[src/rtl/alu_ctrl_mdu_if.sv]
// Bundle between the ID/EX register and alu_ctrl_mdu: decode fields, M-op
// operands and handshake, plus the decoded control and iterative-unit results.
interface alu_ctrl_mdu_if #(
    parameter int XLEN = 32
);
    logic [2:0]      funct3_i;
    logic [6:0]      funct7_i;
    logic [1:0]      ALUOp_i;
    logic            start_i;
    logic            kill_i;
    logic [XLEN-1:0] src1_i;
    logic [XLEN-1:0] src2_i;
    logic [3:0]      ALUCtrl_o;
    logic            is_mdu_o;
    logic            illegal_o;
    logic            mdu_busy_o;
    logic            mdu_done_o;
    logic [XLEN-1:0] mdu_result_o;

    modport master (
        output funct3_i, funct7_i, ALUOp_i, start_i, kill_i, src1_i, src2_i,
        input  ALUCtrl_o, is_mdu_o, illegal_o, mdu_busy_o, mdu_done_o, mdu_result_o
    );

    modport slave (
        input  funct3_i, funct7_i, ALUOp_i, start_i, kill_i, src1_i, src2_i,
        output ALUCtrl_o, is_mdu_o, illegal_o, mdu_busy_o, mdu_done_o, mdu_result_o
    );
endinterface

[src/rtl/alu_ctrl_mdu.sv]
// ALU control decoder with RV32M/RV64M decode and an iterative radix-2
// multiply/divide unit (shift-add multiply, restoring divide).
module alu_ctrl_mdu #(
    parameter int XLEN = 32
) (
    input  logic          clk_i,
    input  logic          rst_i,
    alu_ctrl_mdu_if.slave bus
);
    localparam int CNT_W = $clog2(XLEN) + 1;

    typedef enum logic [1:0] {S_IDLE, S_CALC, S_DONE} state_t;

    state_t          state_reg, state_next;
    logic [CNT_W-1:0] cnt_reg;
    logic [2:0]      op_reg;
    logic [XLEN-1:0] hi_reg, lo_reg, b_reg, a_raw_reg, result_reg;
    logic            neg_reg, div0_reg;

    logic [3:0]      alu_ctrl;
    logic            is_mdu, illegal;
    logic            busy, done;

    // ---------------- combinational decode ----------------
    always_comb begin
        alu_ctrl = 4'b1111;
        illegal  = 1'b1;
        is_mdu   = 1'b0;
        case (bus.ALUOp_i)
            2'b00: begin
                alu_ctrl = 4'b0010;
                illegal  = 1'b0;
            end
            2'b01: begin
                case (bus.funct3_i)
                    3'b000:  begin alu_ctrl = 4'b0110; illegal = 1'b0; end
                    3'b001:  begin alu_ctrl = 4'b1001; illegal = 1'b0; end
                    default: ;
                endcase
            end
            2'b11: begin
                illegal = 1'b0;
                case (bus.funct3_i)
                    3'b000:  alu_ctrl = 4'b0010;
                    3'b110:  alu_ctrl = 4'b0001;
                    3'b111:  alu_ctrl = 4'b0000;
                    3'b100:  alu_ctrl = 4'b0111;
                    3'b001:  alu_ctrl = 4'b0100;
                    3'b101:  alu_ctrl = 4'b0101;
                    default: illegal  = 1'b1;
                endcase
            end
            default: begin
                if (bus.funct7_i == 7'b0000000) begin
                    illegal = 1'b0;
                    case (bus.funct3_i)
                        3'b000:  alu_ctrl = 4'b0010;
                        3'b110:  alu_ctrl = 4'b0001;
                        3'b111:  alu_ctrl = 4'b0000;
                        3'b100:  alu_ctrl = 4'b0111;
                        default: illegal  = 1'b1;
                    endcase
                end else if (bus.funct7_i == 7'b0100000 && bus.funct3_i == 3'b000) begin
                    alu_ctrl = 4'b0011;
                    illegal  = 1'b0;
                end else if (bus.funct7_i == 7'b0000001) begin
                    alu_ctrl = 4'b1000;
                    illegal  = 1'b0;
                    is_mdu   = 1'b1;
                end
            end
        endcase
    end

    // ---------------- launch: operand magnitudes and result sign ----------------
    logic            signed_a, signed_b, a_neg, b_neg, launch, launch_neg;
    logic [XLEN-1:0] a_mag, b_mag;

    always_comb begin
        signed_a   = bus.funct3_i[2] ? ~bus.funct3_i[0] : ~(bus.funct3_i[1] & bus.funct3_i[0]);
        signed_b   = bus.funct3_i[2] ? ~bus.funct3_i[0] : ~bus.funct3_i[1];
        a_neg      = signed_a & bus.src1_i[XLEN-1];
        b_neg      = signed_b & bus.src2_i[XLEN-1];
        a_mag      = a_neg ? -bus.src1_i : bus.src1_i;
        b_mag      = b_neg ? -bus.src2_i : bus.src2_i;
        // Remainders take the dividend's sign; everything else the product/quotient sign.
        launch_neg = (bus.funct3_i[2] & bus.funct3_i[1]) ? a_neg : (a_neg ^ b_neg);
        launch     = (state_reg == S_IDLE) && bus.start_i && is_mdu && !bus.kill_i;
    end

    // ---------------- one radix-2 step ----------------
    logic [XLEN:0]     mul_sum, div_shift, div_diff;
    logic [XLEN-1:0]   step_hi, step_lo, final_res;
    logic [2*XLEN-1:0] prod, prod_fix;
    logic              last_step, div_fits;

    always_comb begin
        mul_sum   = {1'b0, hi_reg} + {1'b0, (lo_reg[0] ? b_reg : '0)};
        div_shift = {hi_reg, lo_reg[XLEN-1]};
        div_diff  = div_shift - {1'b0, b_reg};
        div_fits  = ~div_diff[XLEN];
        if (op_reg[2]) begin
            step_hi = div_fits ? div_diff[XLEN-1:0] : div_shift[XLEN-1:0];
            step_lo = {lo_reg[XLEN-2:0], div_fits};
        end else begin
            step_hi = mul_sum[XLEN:1];
            step_lo = {mul_sum[0], lo_reg[XLEN-1:1]};
        end
        last_step = (cnt_reg == CNT_W'(XLEN - 1));

        prod     = {step_hi, step_lo};
        prod_fix = neg_reg ? -prod : prod;
        case (op_reg)
            3'b000:         final_res = prod_fix[XLEN-1:0];
            3'b100, 3'b101: final_res = div0_reg ? '1 : (neg_reg ? -step_lo : step_lo);
            3'b110, 3'b111: final_res = div0_reg ? a_raw_reg : (neg_reg ? -step_hi : step_hi);
            default:        final_res = prod_fix[2*XLEN-1:XLEN];
        endcase
    end

    // ---------------- FSM ----------------
    always_ff @(posedge clk_i or negedge rst_i) begin
        if (!rst_i) state_reg <= S_IDLE;
        else        state_reg <= state_next;
    end

    always_comb begin
        state_next = state_reg;
        if (bus.kill_i) begin
            state_next = S_IDLE;
        end else begin
            case (state_reg)
                S_IDLE:  if (launch) state_next = S_CALC;
                S_CALC:  if (last_step) state_next = S_DONE;
                default: state_next = S_IDLE;
            endcase
        end
    end

    always_comb begin
        busy = (state_reg != S_IDLE);
        done = (state_reg == S_DONE);
    end

    // ---------------- datapath registers ----------------
    always_ff @(posedge clk_i or negedge rst_i) begin
        if (!rst_i) begin
            cnt_reg    <= '0;
            op_reg     <= '0;
            hi_reg     <= '0;
            lo_reg     <= '0;
            b_reg      <= '0;
            a_raw_reg  <= '0;
            neg_reg    <= 1'b0;
            div0_reg   <= 1'b0;
            result_reg <= '0;
        end else if (bus.kill_i) begin
            cnt_reg <= '0;
        end else begin
            case (state_reg)
                S_IDLE: if (launch) begin
                    op_reg    <= bus.funct3_i;
                    hi_reg    <= '0;
                    lo_reg    <= a_mag;
                    b_reg     <= b_mag;
                    a_raw_reg <= bus.src1_i;
                    neg_reg   <= launch_neg;
                    div0_reg  <= (bus.src2_i == '0);
                    cnt_reg   <= '0;
                end
                S_CALC: begin
                    hi_reg <= step_hi;
                    lo_reg <= step_lo;
                    if (last_step) begin
                        cnt_reg    <= '0;
                        result_reg <= final_res;
                    end else begin
                        cnt_reg <= cnt_reg + CNT_W'(1);
                    end
                end
                default: ;
            endcase
        end
    end

    assign bus.ALUCtrl_o    = alu_ctrl;
    assign bus.is_mdu_o     = is_mdu;
    assign bus.illegal_o    = illegal;
    assign bus.mdu_busy_o   = busy;
    assign bus.mdu_done_o   = done;
    assign bus.mdu_result_o = result_reg;
endmodule

[src/flat_wrapper.sv]
// flat-port wrapper written by rule: the top's interface ports become plain ports
module alu_ctrl_mdu_flat 
#(
    parameter int XLEN = 32
)
  (clk_i, rst_i, bus_funct3_i, bus_funct7_i, bus_ALUOp_i, bus_start_i, bus_kill_i, bus_src1_i, bus_src2_i, bus_ALUCtrl_o, bus_is_mdu_o, bus_illegal_o, bus_mdu_busy_o, bus_mdu_done_o, bus_mdu_result_o);
  alu_ctrl_mdu_if #(.XLEN(XLEN)) bus_i ();
  input  logic clk_i;
  input  logic rst_i;
  input wire logic [$bits(bus_i.funct3_i)-1:0] bus_funct3_i;
  input wire logic [$bits(bus_i.funct7_i)-1:0] bus_funct7_i;
  input wire logic [$bits(bus_i.ALUOp_i)-1:0] bus_ALUOp_i;
  input wire logic [$bits(bus_i.start_i)-1:0] bus_start_i;
  input wire logic [$bits(bus_i.kill_i)-1:0] bus_kill_i;
  input wire logic [$bits(bus_i.src1_i)-1:0] bus_src1_i;
  input wire logic [$bits(bus_i.src2_i)-1:0] bus_src2_i;
  output wire logic [$bits(bus_i.ALUCtrl_o)-1:0] bus_ALUCtrl_o;
  output wire logic [$bits(bus_i.is_mdu_o)-1:0] bus_is_mdu_o;
  output wire logic [$bits(bus_i.illegal_o)-1:0] bus_illegal_o;
  output wire logic [$bits(bus_i.mdu_busy_o)-1:0] bus_mdu_busy_o;
  output wire logic [$bits(bus_i.mdu_done_o)-1:0] bus_mdu_done_o;
  output wire logic [$bits(bus_i.mdu_result_o)-1:0] bus_mdu_result_o;
  assign bus_i.funct3_i = bus_funct3_i;
  assign bus_i.funct7_i = bus_funct7_i;
  assign bus_i.ALUOp_i = bus_ALUOp_i;
  assign bus_i.start_i = bus_start_i;
  assign bus_i.kill_i = bus_kill_i;
  assign bus_i.src1_i = bus_src1_i;
  assign bus_i.src2_i = bus_src2_i;
  assign bus_ALUCtrl_o = bus_i.ALUCtrl_o;
  assign bus_is_mdu_o = bus_i.is_mdu_o;
  assign bus_illegal_o = bus_i.illegal_o;
  assign bus_mdu_busy_o = bus_i.mdu_busy_o;
  assign bus_mdu_done_o = bus_i.mdu_done_o;
  assign bus_mdu_result_o = bus_i.mdu_result_o;
  alu_ctrl_mdu #(.XLEN(XLEN)) u_core (.clk_i(clk_i), .rst_i(rst_i), .bus(bus_i));
endmodule
[config.mk]
export PLATFORM = ihp-sg13g2
export DESIGN_NAME = alu_ctrl_mdu_flat
export DESIGN_NICKNAME = d
export VERILOG_FILES = /design/src/rtl/alu_ctrl_mdu_if.sv /design/src/rtl/alu_ctrl_mdu.sv /design/src/flat_wrapper.sv
export SDC_FILE = /design/constraint.sdc
export NUM_CORES = 1
export LEC_CHECK = 0
export ABC_AREA = 1
export BUFFER_PORTS_ARGS = -buffer_cell sg13g2_buf_2
export CORE_MARGIN = 30
export CORE_UTILIZATION = 63
export DETAILED_ROUTE_END_ITERATION = 12
export PLACE_DENSITY = 0.84
export SYNTH_ARGS = -nofsm -noshare
export SYNTH_HDL_FRONTEND = slang
export SYNTH_SLANG_ARGS = --single-unit
[constraint.sdc]
create_clock -name clk_i -period 4.58 [get_ports clk_i]
set_clock_uncertainty 0.1 [all_clocks]
set_input_delay 0.229 -clock clk_i [delete_from_list [all_inputs] [get_ports clk_i]]
set_output_delay 0.229 -clock clk_i [all_outputs]
set_load 0.01 [all_outputs]
---- Word-level counts from Yosys, hierarchy flattened ----
Index checks and enable logic that the tools add are counted.
Widths: inputs -> output; s select.
cells by class
  add/sub/neg operators ................... 8
  equal/unequal tests ..................... 19
  muxes and demuxes ....................... 45
  bitwise operators ....................... 10
  reductions and logical operators ........ 25
operators by type and width
  operator             count
  $mux 32              12
  $neg 32->32          4
  $pmux 32 s2          2
  $pmux 32 s3          1
  $mux 64              1
  $neg 64->64          1
  $add 32x32->33       1
  $sub 33x32->33       1
  $logic_not 32->1     1
  $eq 3x3->1 const B   8
  $pmux 4 s6           1
  $mux 6               3
  $pmux 4 s4           1
  $mux 1               13
  $pmux 4 s3           1
  $pmux 6 s2           1
  $reduce_and 3->1     3
  $mux 4               2
  $pmux 4 s2           1
  $eq 7x1->1 const B   1
  $eq 7x6->1 const B   1
  $logic_not 7->1      1
  $add 6x1->6 const B  1
  $eq 6x5->1 const B   1
  23 further kinds     44
storage, ports and cells
  register bits ........................... 173
  output and inout port bits .............. 40

---- Logic depth before layout (Yosys ltp) ----
Gate-level depths: netlist of the first run.
  word-level depth ........................ 10
  mapped depth ............................ 51
  mapped depth without buffers ............ 47

---- Worst setup path after synthesis of the first run ----
Ideal clock, no wire load.
  path type ............................... register -> register
  from .................................... reg u_core.b_reg[0]
  to ...................................... reg u_core.result_reg[20] (netlist: u_core.bus.mdu_result_o[20])
  arrival ................................. 3349 ps
  data required time ...................... 4361 ps
  slack ................................... 1012 ps
  stages on the path, launching flop included .. 50
  path buffers ............................ 6
  cell sequence ........................... dfrbpq_1 > buf_8 > inv_8 > nor2_2 > o21ai_1 > nand2_2 > nand2_2 > nand3_1 > nand2_2 > nand3_1 > nand2_2 > nand3_1 > nand2_2 > nand3_1 > nand2_2 > nand3_1 > nand2_2 > nand3_1 > [14 not listed] > nor2_2 > buf_8 > buf_8 > nand2_2 > nor2b_2 > nand3_1 > nor2b_2 > buf_8 > nand2_2 > nor2_2 > buf_8 > nor2_1 > a21oi_2 > nand2_2 > xor2_1 > nand2_1 > nor2b_1 > nor2_1
on the way
  word-level cells in the longest chain between the ends .. 7
  elaborated cells on any way between the ends .. 16
  those cells by class .................... add/sub (5); mux (10); bitwise (1)
ends and longest elaborated chain
  element                                    line                                      source
  from (decl)                                alu_ctrl_mdu.sv:17                        logic [XLEN-1:0] hi_reg, lo_reg, b_reg, a_raw_reg, result_reg;
  from (signal assigned)                     alu_ctrl_mdu.sv:165                       b_reg <= b_mag;
  $sub 33x32->33 or $mux 32 (tied branches)  alu_ctrl_mdu.sv:100, alu_ctrl_mdu.sv:98
  $mux 32, or another cell as far along      alu_ctrl_mdu.sv:103                       step_hi = div_fits ? div_diff[XLEN-1:0] : div_shift[XLEN-1:0];
  $mux 32                                    alu_ctrl_mdu.sv:102                       if (op_reg[2]) begin
  $neg 32->32 (on tied branches)             alu_ctrl_mdu.sv:116, alu_ctrl_mdu.sv:115
  $mux 32 (on tied branches) (2 in series)   alu_ctrl_mdu.sv:116, alu_ctrl_mdu.sv:115
  $pmux 32 s3 *                              alu_ctrl_mdu.sv:113                       case (op_reg)
  to (signal assigned)                       alu_ctrl_mdu.sv:176                       result_reg <= final_res;
  to (decl)                                  alu_ctrl_mdu.sv:17
Mark *: on every way between the ends. The rest lies on a longest branch, timed or not.
A chain may end at the register's enable or synchronous reset.

---- Worst setup path after layout of the first run ----
  from .................................... reg u_core.b_reg[0]
  to ...................................... reg u_core.result_reg[24] (netlist: u_core.bus.mdu_result_o[24])
Same word-level chain as after synthesis.

==> metrics, run 1 <==
reg2reg setup slack=~0.22 ns; Peak VDD IR=2.53 mV; syn nets=2564; max-slew violation count=0; Antenna Nets Post-Route=0; Pwr Density=around 130 mW/mm^2; clock root cell=buf_8; Detailed Route Iter0 Violations=1414; Die Wd=272 um; post-route cell area=0.0317 mm^2; outcome=finished, violations left; CTS Buffer Depth=3; CORE AREA=around 0.045 mm^2; Post-DP Area=0.0289 mm^2; Worst Tran Pin Value=0.601 ns; CP peak stage delay=~0.25 ns; DRC viols=0; grt total ovfl=0; CTS buffer count=49; Die Area=around 0.074 mm^2; final-report hold violation count=0; startpoint type of the worst setup path=flop; final core utilization=70.8%; Mapped Area=0.0283 mm^2; Die Height=272 um; final cycle utilization of the critical path=95.1%; Rows=between 50 and 60; Metal4 routed WL=about 6.5 mm; Place WS=between 0.2 and 0.25 ns; CP Max Fanout=8; first-pass GRT wire length=111 mm; num ports=120; total number of vias=17900; Synth warnings=1; ys flop type=dfrbpq_1; Leakage Power=992 nW; Routed WL=~73 mm; vias in the first global route=about 17000; synth unique cells=36; CTS tree=built; Final Critical Period=4.36 ns; H-tree depth=5; top cells by area, synth=dfrbpq_1 30%, nand2_1 10%, o21ai_1 9.5%, a21oi_1 7.3%, nor2_1 6.9%; Worst EP required=roughly 4.7 ns; antenna violations before repair=0; IO buf count=about 120; max-fanout violation count=1; gr usage total=12.7%; Syn Area/Cell=11.4 um^2; Num Clock Sinks=between 150 and 200; share of layout cells above drive strength 1=10.0%; Setup CP Type=flop to flop; violated checks=max-fanout violations; Metal3 routed wirelength=32.8 mm; most numerous cell on the critical path=nand2_2; endpoint type of the worst setup path=flop; Multi-input gate area=0.0163 mm^2; Worst-Skew Late Latency=0.38 ns; register area share after synthesis=29.9%; Mapped Cells=around 2500; dpl hpwl=just under 60 mm; nets=2799; Reg clk slew, reported paths=0.03 ns; worst relative slew slack=76.0%; cell taking the most area after synthesis=dfrbpq_1; CP Data Arrival Time=approximately 4.5 ns; most frequent cell after synthesis=nand2_1; top cell type's share of synthesized area=29.9%; Setup Viol. Count Final=0; FF+latch area=0.00848 mm^2; flops & latches, synth=around 170; Pre-Repair DR Iteration Count=5; Synth-to-Final Area Change=12.1%; CP max-delay cell=dfrbpq_1; via/cell ratio=6.57; worst setup margin=roughly 0.22 ns; FMAX=between 200 and 250 MHz; max_cap viols=0; Hold Path Class=primary input to flop; Layout fillers=2257; Tapcells=0; Initial Utilization=63.2%; largest net degree at the start of global routing=17; ant diodes=0; DR WL/cell=about 27 um; wire length on Metal2=about 34 mm; Post-synth top cells=392 x nand2_1, 302 x inv_1, 298 x o21ai_1, 271 x nor2_1, 227 x a21oi_1; RePlAce Congestion=0.555
==> repair_timing <==
| item | 4_1_cts | 5_1_grt |
|---|---|---|
| hold buffers | 66 | 0 |
| setup buffers | 0 | 20 |
| hold endpoints to repair | 71 | 0 |
| gates resized for setup | 0 | 3 |
| endpoints found under the setup margin | 0 | 29 |
==> final timing paths <==
kind | from | end | cells past startpoint
max | u_core.b_reg[0]$_DFFE_PN0P_ | u_core.bus.mdu_result_o[24]$_DFFE_PN0P_ | 43
min | bus_src1_i[30] | u_core.a_raw_reg[30]$_DFFE_PN0P_ | 3
max reg2reg | u_core.b_reg[0]$_DFFE_PN0P_ | u_core.bus.mdu_result_o[24]$_DFFE_PN0P_ | 43
min reg2reg | u_core.cnt_reg[5]$_DFFE_PN0P_ | u_core.cnt_reg[5]$_DFFE_PN0P_ | 2
max in group asynchronous | rst_i | u_core.b_reg[12]$_DFFE_PN0P_ | 7
min in group asynchronous | rst_i | u_core.lo_reg[12]$_DFFE_PN0P_ | 2
==> power breakdown <==
part	internal [mW]	switching, mW
Clock	1.05	0.538
Combinational	0.185	0.286
Sequential	2.05	0.0301
==> critical path: cells and delay by family, from the launching register on <==
family                 cells  cell delay, ns
AOI/OAI and AO/OA          1            0.17
buffers and inverters      2            0.22
DFF                        1            0.25
and+or+nand+nor           40            3.48
==> stage by stage <==
step	power [mW]	std cells	TNS (ns)	hold slack, ns
final	4.14	2730	0	0.0336
after global placement	2.50	2582	0	0.164
after floorplan	2.38	2484	0	0.149
after global routing	4.24	2730	-0.208	0.00266
after detailed placement	2.51	2582	0	0.171
after CTS	4.11	2710	0	0.00919
==> cell usage in the layout, fill, tap and decap left out, types with 5 or more instances in the layout <==
cell,synthesis,routed
a21o_1,12,12
xor2_1,22,22
and3_1,6,6
dlygate4sd3_1,0,66
nand2_1,392,392
buf_16,1,16
inv_2,5,5
buf_2,24,124
xnor2_1,78,78
nor2b_1,41,41
a21oi_2,6,6
buf_1,140,179
nor2b_2,14,14
buf_8,12,34
a22oi_1,27,27
mux2_1,16,16
nor2_1,271,271
nand2_2,43,43
a21oi_1,227,227
buf_4,14,5
nor2_2,16,16
dfrbpq_1,173,173
nand2b_1,58,58
o21ai_1,298,298
inv_1,302,315
nor3_1,61,61
and2_1,10,10
nand3_1,174,174
nand3b_1,19,19
==> logic make-up (layout without fill, tap and decap cells) <==
family,Yosys count,after routing,synth area share (%)
mux,16,16,1.03
simple gates,1120,1120,32.7
xor+xnor,100,100,5.13
flops,173,173,29.9
compound gates,573,573,18.9
buf+inv,502,748,12.4
==> layout make-up <==
type | instances | share of cell area [%]
Clock buffer | 49 | 4.74
Clock inverter | 13 | 0.223
Inverter | 311 | 5.48
Multi-Input combinational cell | 1809 | 51.5
Sequential cell | 173 | 26.7
Timing Repair Buffer | 375 | 11.3
==> routing by layer <==
metal,GRT usage (%),part of all wire [%]
Metal5,0,0.38
Metal4,0.480,8.9
Metal3,20.5,45
Metal2,30.8,46
Power figures use the tool's default switching activity.
==> inputs of run 2 (changes only) <==
--- a/config.mk
+++ b/config.mk
@@ -6,11 +6,11 @@
 export NUM_CORES = 1
 export LEC_CHECK = 0
 export ABC_AREA = 1
-export BUFFER_PORTS_ARGS = -buffer_cell sg13g2_buf_2
 export CORE_MARGIN = 30
-export CORE_UTILIZATION = 63
+export CORE_UTILIZATION = 65
 export DETAILED_ROUTE_END_ITERATION = 12
-export PLACE_DENSITY = 0.84
+export DONT_BUFFER_PORTS = 1
+export PLACE_DENSITY = 0.83
 export SYNTH_ARGS = -nofsm -noshare
 export SYNTH_HDL_FRONTEND = slang
 export SYNTH_SLANG_ARGS = --single-unit
==> run 2 against run 1 <==
  * The flow finishes with violations (negative hold slack, max-fanout violations)
  * Hold slack lost 0.14 ns
  * First-iteration DRC count down 6.4%
  * Via count shrank 3.8%
  * Combinational power fell by 12%
  * Design area shrank 3.4%
  * Cell count shrank 4.8%
  * Sequential power about the same
  * Largest power group unchanged
  * Highest routed layer unchanged
==> metrics, run 2 (same netlist as run 1, synthesis figures left out) <==
nets=2669 (was 2799); Num Clock Sinks=173 (unchanged); largest net degree at the start of global routing=174 (was 17); endpoint type of the worst setup path=flop (unchanged); Worst EP required=4.74 ns (about the same); share of layout cells above drive strength 1=5.96% (was 10.0%); Reg clk slew, reported paths=0.03 ns (about the same); H-tree depth=5 (unchanged); Pwr Density=133 mW/mm^2 (was 130 mW/mm^2); via/cell ratio=6.63 (was 6.57); Top delay family on crit path=simple AND/OR/NAND/NOR gates (unchanged); commonest non-fill, non-tap cell in the layout=nand2_1 (unchanged); Die Wd=269 um (was 272 um); IO buf count=0 (was 119); max-slew violation count=0 (unchanged); Synth-to-Final Area Change=8.26% (was 12.1%); Worst-Skew Late Latency=0.39 ns (was 0.38 ns); Place WS=0.205 ns (was 0.210 ns); max-fanout violation count=1 (unchanged); num ports=120 (unchanged); worst relative slew slack=78.8% (was 76.0%); final-report hold violation count=130 (was 0); DRC viols=0 (unchanged); Worst Tran Pin Value=0.530 ns (was 0.601 ns); violated checks=negative hold slack, max-fanout violations (was max-fanout violations); Final Critical Period=4.26 ns (was 4.36 ns); Post-DP Area=0.0276 mm^2 (was 0.0289 mm^2); total power=4.08 mW (was 4.14 mW); reg2reg setup slack=0.32 ns (was 0.22 ns); antenna violations before repair=1 (was 0); ant diodes=0 (unchanged); Worst Setup EP=u_core.bus.mdu_result_o[27]$_DFFE_PN0P_ (was u_core.bus.mdu_result_o[24]$_DFFE_PN0P_); Die Height=269 um (was 272 um); CP peak stage delay=0.24 ns (was 0.25 ns); Tapcells=0 (unchanged); post-route cell area=0.0307 mm^2 (was 0.0317 mm^2); total number of vias=17200 (was 17900); CTS buffer count=49 (unchanged); Rows=55 (was 56); FMAX=235 MHz (was 230 MHz); dpl hpwl=55.2 mm (was 58.1 mm); clock root cell=buf_8 (unchanged); DR WL/cell=27.5 um (was 26.8 um); most numerous cell on the critical path=nand2_2 (unchanged); Setup CP Type=flop to flop (unchanged); non-filler cells, final=2600 (was 2730); wire length on Metal2=31.5 mm (was 33.6 mm); Metal3 routed wirelength=33.3 mm (was 32.8 mm); startpoint type of the worst setup path=flop (unchanged); final core utilization=70.8% (about the same); Antenna Nets Post-Route=0 (unchanged); CP Max Fanout=7 (was 8); Layout fillers=2121 (was 2257); Initial Utilization=65.4% (was 63.2%); Peak VDD IR=3.92 mV (was 2.53 mV); Setup Viol. Count Final=0 (unchanged); gr usage total=12.7% (about the same); max_cap viols=0 (unchanged); first-pass GRT wire length=109 mm (was 111 mm); Worst setup startpoint=u_core.b_reg[0]$_DFFE_PN0P_ (unchanged); CP Data Arrival Time=4.42 ns (was 4.52 ns); RePlAce Congestion=0.539 (was 0.555); worst reg2reg startpoint=u_core.b_reg[0]$_DFFE_PN0P_ (unchanged); Hold Path Class=primary input to asynchronous set/reset pin (was primary input to flop); final cycle utilization of the critical path=93.0% (was 95.1%); worst setup margin=0.320 ns (was 0.224 ns); Leakage Power=969 nW (was 992 nW); R2R depth=45 (was 43); CTS Buffer Depth=3 (unchanged); vias in the first global route=16300 (was 16600); CORE AREA=0.0433 mm^2 (was 0.0448 mm^2); commonest cells after routing, fill and taps aside=392 x nand2_1, 315 x inv_1, 298 x o21ai_1 (unchanged); final setup TNS=0 ns (unchanged); Buf+Inv Stages, Crit Path=3 (was 2); r2r endpoint=u_core.bus.mdu_result_o[27]$_DFFE_PN0P_ (was u_core.bus.mdu_result_o[24]$_DFFE_PN0P_); Pre-Repair DR Iteration Count=5 (unchanged); Die Area=0.0722 mm^2 (was 0.0740 mm^2); CP max-delay cell=dfrbpq_1 (unchanged); Metal4 routed WL=6.52 mm (was 6.50 mm); Routed WL=71.5 mm (was 73.2 mm); grt total ovfl=0 (unchanged); WP depth=45 (was 43); Post-Place Cells=2437 (was 2582); Detailed Route Iter0 Violations=1324 (was 1414); final hold slack=-0.106 ns (was 0.0336 ns); CTS tree=built (unchanged); outcome=finished, violations left (unchanged)
## run 2: power by group
group          internal, mW  switching (mW)  total, mW
Combinational         0.164           0.248      0.413
Sequential             2.05          0.0323       2.08
Clock                  1.05           0.538       1.58
Total                  3.26           0.818       4.08
## run 2: repair_timing
| item | 4_1_cts | 5_1_grt |
|---|---|---|
| setup endpoints to repair | 0 | 31 |
| setup buffers | 0 | 28 |
| hold buffers | 71 | 2 |
| hold endpoints to repair | 100 | 7 |
| gates resized for setup | 0 | 5 |
## run 2: worst min path at each step
| stage | depth (start not counted) | slack, ns | to | from |
|---|---|---|---|---|
| 2_1_floorplan | 2 | 0.15 | u_core.cnt_reg[5]$_DFFE_PN0P_ | u_core.cnt_reg[5]$_DFFE_PN0P_ |
| 6_report | 0 | -0.11 | u_core.lo_reg[24]$_DFFE_PN0P_ | rst_i |
| 3_3_place_gp | 2 | 0.16 | u_core.cnt_reg[5]$_DFFE_PN0P_ | u_core.cnt_reg[5]$_DFFE_PN0P_ |
| 5_1_grt | 4 | 0.0008 | u_core.div0_reg$_DFFE_PN0P_ | bus_src2_i[29] |
| 4_1_cts | 4 | 0.002 | u_core.lo_reg[26]$_DFFE_PN0P_ | bus_src1_i[25] |
| 3_5_place_dp | 2 | 0.17 | u_core.cnt_reg[5]$_DFFE_PN0P_ | u_core.cnt_reg[5]$_DFFE_PN0P_ |
## run 2: per-layer routing
layer,part of all wire [%],vias to the layer above,global-route usage [%]
Metal5,0.25,-,0
Metal4,9.1,21,0.386
Metal3,47,1019,21.3
Metal2,44,7874,30.2
Metal1,-,8329,-
## run 2: final cells by class
| cell class | instances | area [um^2] | area share, % |
|---|---|---|---|
| sequential | 173 | 8480 | 27.6 |
| clock buffer | 49 | 1500 | 4.91 |
| multi-input combinational | 1809 | 16400 | 53.4 |
| clock inverter | 13 | 70.8 | 0.231 |
| timing repair buffer | 245 | 2500 | 8.17 |
| inverter | 311 | 1740 | 5.67 |
==> inputs of run 3 (changes only) <==
--- a/config.mk
+++ b/config.mk
@@ -6,6 +6,7 @@
 export NUM_CORES = 1
 export LEC_CHECK = 0
 export ABC_AREA = 1
+export CORE_ASPECT_RATIO = 0.5
 export CORE_MARGIN = 30
 export CORE_UTILIZATION = 65
 export DETAILED_ROUTE_END_ITERATION = 12
==> run 3 against run 2 <==
  * The run still ends with negative hold slack, max-fanout violations unresolved
  * Non-clock buffer count down 6
  * Sequential share of layout area is 0.57 points lower
  * Via count fell by 1.8%
  * Setup slack worse by 0.032 ns
  * Critical endpoint is now u_core.bus.mdu_result_o[23]$_DFFE_PN0P_
  * Largest cell class unchanged
  * Highest routed layer unchanged
==> metrics, run 3 (same netlist as run 1, synthesis figures left out) <==
busiest grt layer=Metal2 (unchanged); commonest cells after routing, fill and taps aside=392 x nand2_1, 315 x inv_1, 298 x o21ai_1 (unchanged); R2R depth=43 (was 45); num ports=120 (unchanged); gr usage total=11.9% (was 12.7%); RePlAce Congestion=0.518 (was 0.539); worst reg2reg startpoint=u_core.b_reg[0]$_DFFE_PN0P_ (unchanged); Setup Viol. Count Final=0 (unchanged); Layout fillers=1984 (was 2121); endpoint type of the worst setup path=flop (unchanged); Detailed Route Iter0 Violations=1413 (was 1324); CP peak stage delay=0.26 ns (was 0.24 ns); FMAX=233 MHz (was 235 MHz); Routed WL=69.9 mm (was 71.5 mm); IO buf count=0 (unchanged); Num Clock Sinks=173 (unchanged); worst setup margin=0.287 ns (was 0.320 ns); ant diodes=0 (unchanged); Leakage Power=895 nW (was 969 nW); final cycle utilization of the critical path=93.7% (was 93.0%); nets=2663 (was 2669); vias in the first global route=15900 (was 16300); CP max-delay cell=nand3_1 (was dfrbpq_1); commonest non-fill, non-tap cell in the layout=nand2_1 (unchanged); antenna violations before repair=0 (was 1); share of layout cells above drive strength 1=6.25% (was 5.96%); total power=4.68 mW (was 4.08 mW); CTS buffer count=49 (unchanged); via/cell ratio=6.53 (was 6.63); max_cap viols=0 (unchanged); non-filler cells, final=2594 (was 2600); Worst-Skew Late Latency=0.30 ns (was 0.39 ns); DR WL/cell=26.9 um (was 27.5 um); DRC viols=0 (unchanged); Die Area=0.0737 mm^2 (was 0.0722 mm^2); Worst Tran Pin Value=0.647 ns (was 0.530 ns); final-report hold violation count=7 (was 130); outcome=finished, violations left (unchanged); wire length on Metal2=32.2 mm (was 31.5 mm); CTS tree=built (unchanged); Die Wd=355 um (was 269 um); reg2reg setup slack=0.29 ns (was 0.32 ns); Setup CP Type=flop to flop (unchanged); Metal3 GRT Util=20.0% (was 21.3%); r2r endpoint=u_core.bus.mdu_result_o[23]$_DFFE_PN0P_ (was u_core.bus.mdu_result_o[27]$_DFFE_PN0P_); clock root cell=buf_16 (was buf_8); dpl hpwl=52.7 mm (was 55.2 mm); grt total ovfl=0 (unchanged); Post-Place Cells=2434 (was 2437); Worst EP required=4.65 ns (was 4.74 ns); first-pass GRT wire length=105 mm (was 109 mm); Die Height=208 um (was 269 um); startpoint type of the worst setup path=flop (unchanged); GR Layer Usage Metal2=27.8% (was 30.2%); Antenna Nets Post-Route=0 (unchanged); Metal3 routed wirelength=32.2 mm (was 33.3 mm); Hold Path Class=primary input to asynchronous set/reset pin (unchanged); worst relative slew slack=74.2% (was 78.8%); Initial Utilization=66.9% (was 65.4%); Pwr Density=149 mW/mm^2 (was 133 mW/mm^2); Peak VDD IR=4.87 mV (was 3.92 mV); Final Critical Period=4.29 ns (was 4.26 ns); total number of vias=16900 (was 17200); violated checks=negative hold slack, max-fanout violations (unchanged); max-fanout violation count=1 (unchanged); Synth-to-Final Area Change=10.5% (was 8.26%); Rows=38 (was 55); CORE AREA=0.0423 mm^2 (was 0.0433 mm^2); CP Data Arrival Time=4.37 ns (was 4.42 ns); final hold slack=-0.0343 ns (was -0.106 ns); Reg clk slew, reported paths=0.02 ns (was 0.03 ns); Tapcells=0 (unchanged); max-slew violation count=0 (unchanged); largest net degree at the start of global routing=174 (unchanged); Pre-Repair DR Iteration Count=5 (unchanged); Metal4 global-route usage=0.620% (was 0.386%); H-tree depth=5 (unchanged); Place WS=0.103 ns (was 0.205 ns); CP Max Fanout=8 (was 7); CTS Buffer Depth=3 (unchanged); most numerous cell on the critical path=nand2_2 (unchanged); Metal4 routed WL=5.04 mm (was 6.52 mm)
run 3: changes by cell type in the layout (fill, tap and decap cells not counted), sizes merged:
cell	delta
buf	+1
dlygate4sd3	-7
run 3: area by class of cell:
cell class                      instances  area, um^2  area share (%)
Clock buffer                           49        2220            7.10
Clock inverter                         13        70.8           0.226
Inverter                              311        1740            5.55
Multi-Input combinational cell       1809       16400            52.3
Sequential cell                       173        8480            27.1
Timing Repair Buffer                  239        2420            7.73
run 3: worst max path at each step:
| stage | from | endpoint | slack (ns) | depth (start not counted) |
|---|---|---|---|---|
| after global placement | u_core.b_reg[0]$_DFFE_PN0P_ | u_core.bus.mdu_result_o[26]$_DFFE_PN0P_ | 0.26 | 40 |
| after CTS | u_core.b_reg[0]$_DFFE_PN0P_ | u_core.bus.mdu_result_o[16]$_DFFE_PN0P_ | 0.08 | 40 |
| after floorplan | u_core.b_reg[0]$_DFFE_PN0P_ | u_core.bus.mdu_result_o[20]$_DFFE_PN0P_ | 1.01 | 49 |
| after global routing | u_core.b_reg[0]$_DFFE_PN0P_ | u_core.bus.mdu_result_o[17]$_DFFE_PN0P_ | -0.06 | 43 |
| after detailed placement | u_core.b_reg[0]$_DFFE_PN0P_ | u_core.bus.mdu_result_o[16]$_DFFE_PN0P_ | 0.10 | 40 |
| final | u_core.b_reg[0]$_DFFE_PN0P_ | u_core.bus.mdu_result_o[23]$_DFFE_PN0P_ | 0.29 | 43 |
run 3: layer usage:
metal / vias up / part of all wire [%]
Metal2: 7746 / 46
Metal1: 8306 / -
Metal4: 33 / 7.2
Metal3: 847 / 46
Metal5: - / 0.65
run 3: worst max-delay path, delay by kind of cell (launching register included):
family | cells | cell delay, ns
compound gates | 3 | 0.46
buf+inv | 6 | 0.55
flops | 1 | 0.24
simple gates | 34 | 2.82
run 3: per-stage QoR:
stage          utilization (%)  cell area, um^2  TNS (ns)
2_1_floorplan                -            28300         0
3_3_place_gp              65.1            27600         0
3_5_place_dp              65.1            27600         0
4_1_cts                   73.1            30900         0
5_1_grt                   73.9            31300    -0.262
6_report                  73.9            31300         0
run 3: repair_timing:
action / in CTS / in global routing
gates resized for setup: 0 / 10
endpoints found under the hold margin: 85 / 1
setup buffers: 0 / 32
hold buffers: 65 / 1
endpoints found under the setup margin: 0 / 32
run 3: power breakdown:
part	switching, mW	internal (mW)
logic	0.244	0.161
registers	0.0323	2.05
clock network	0.626	1.56
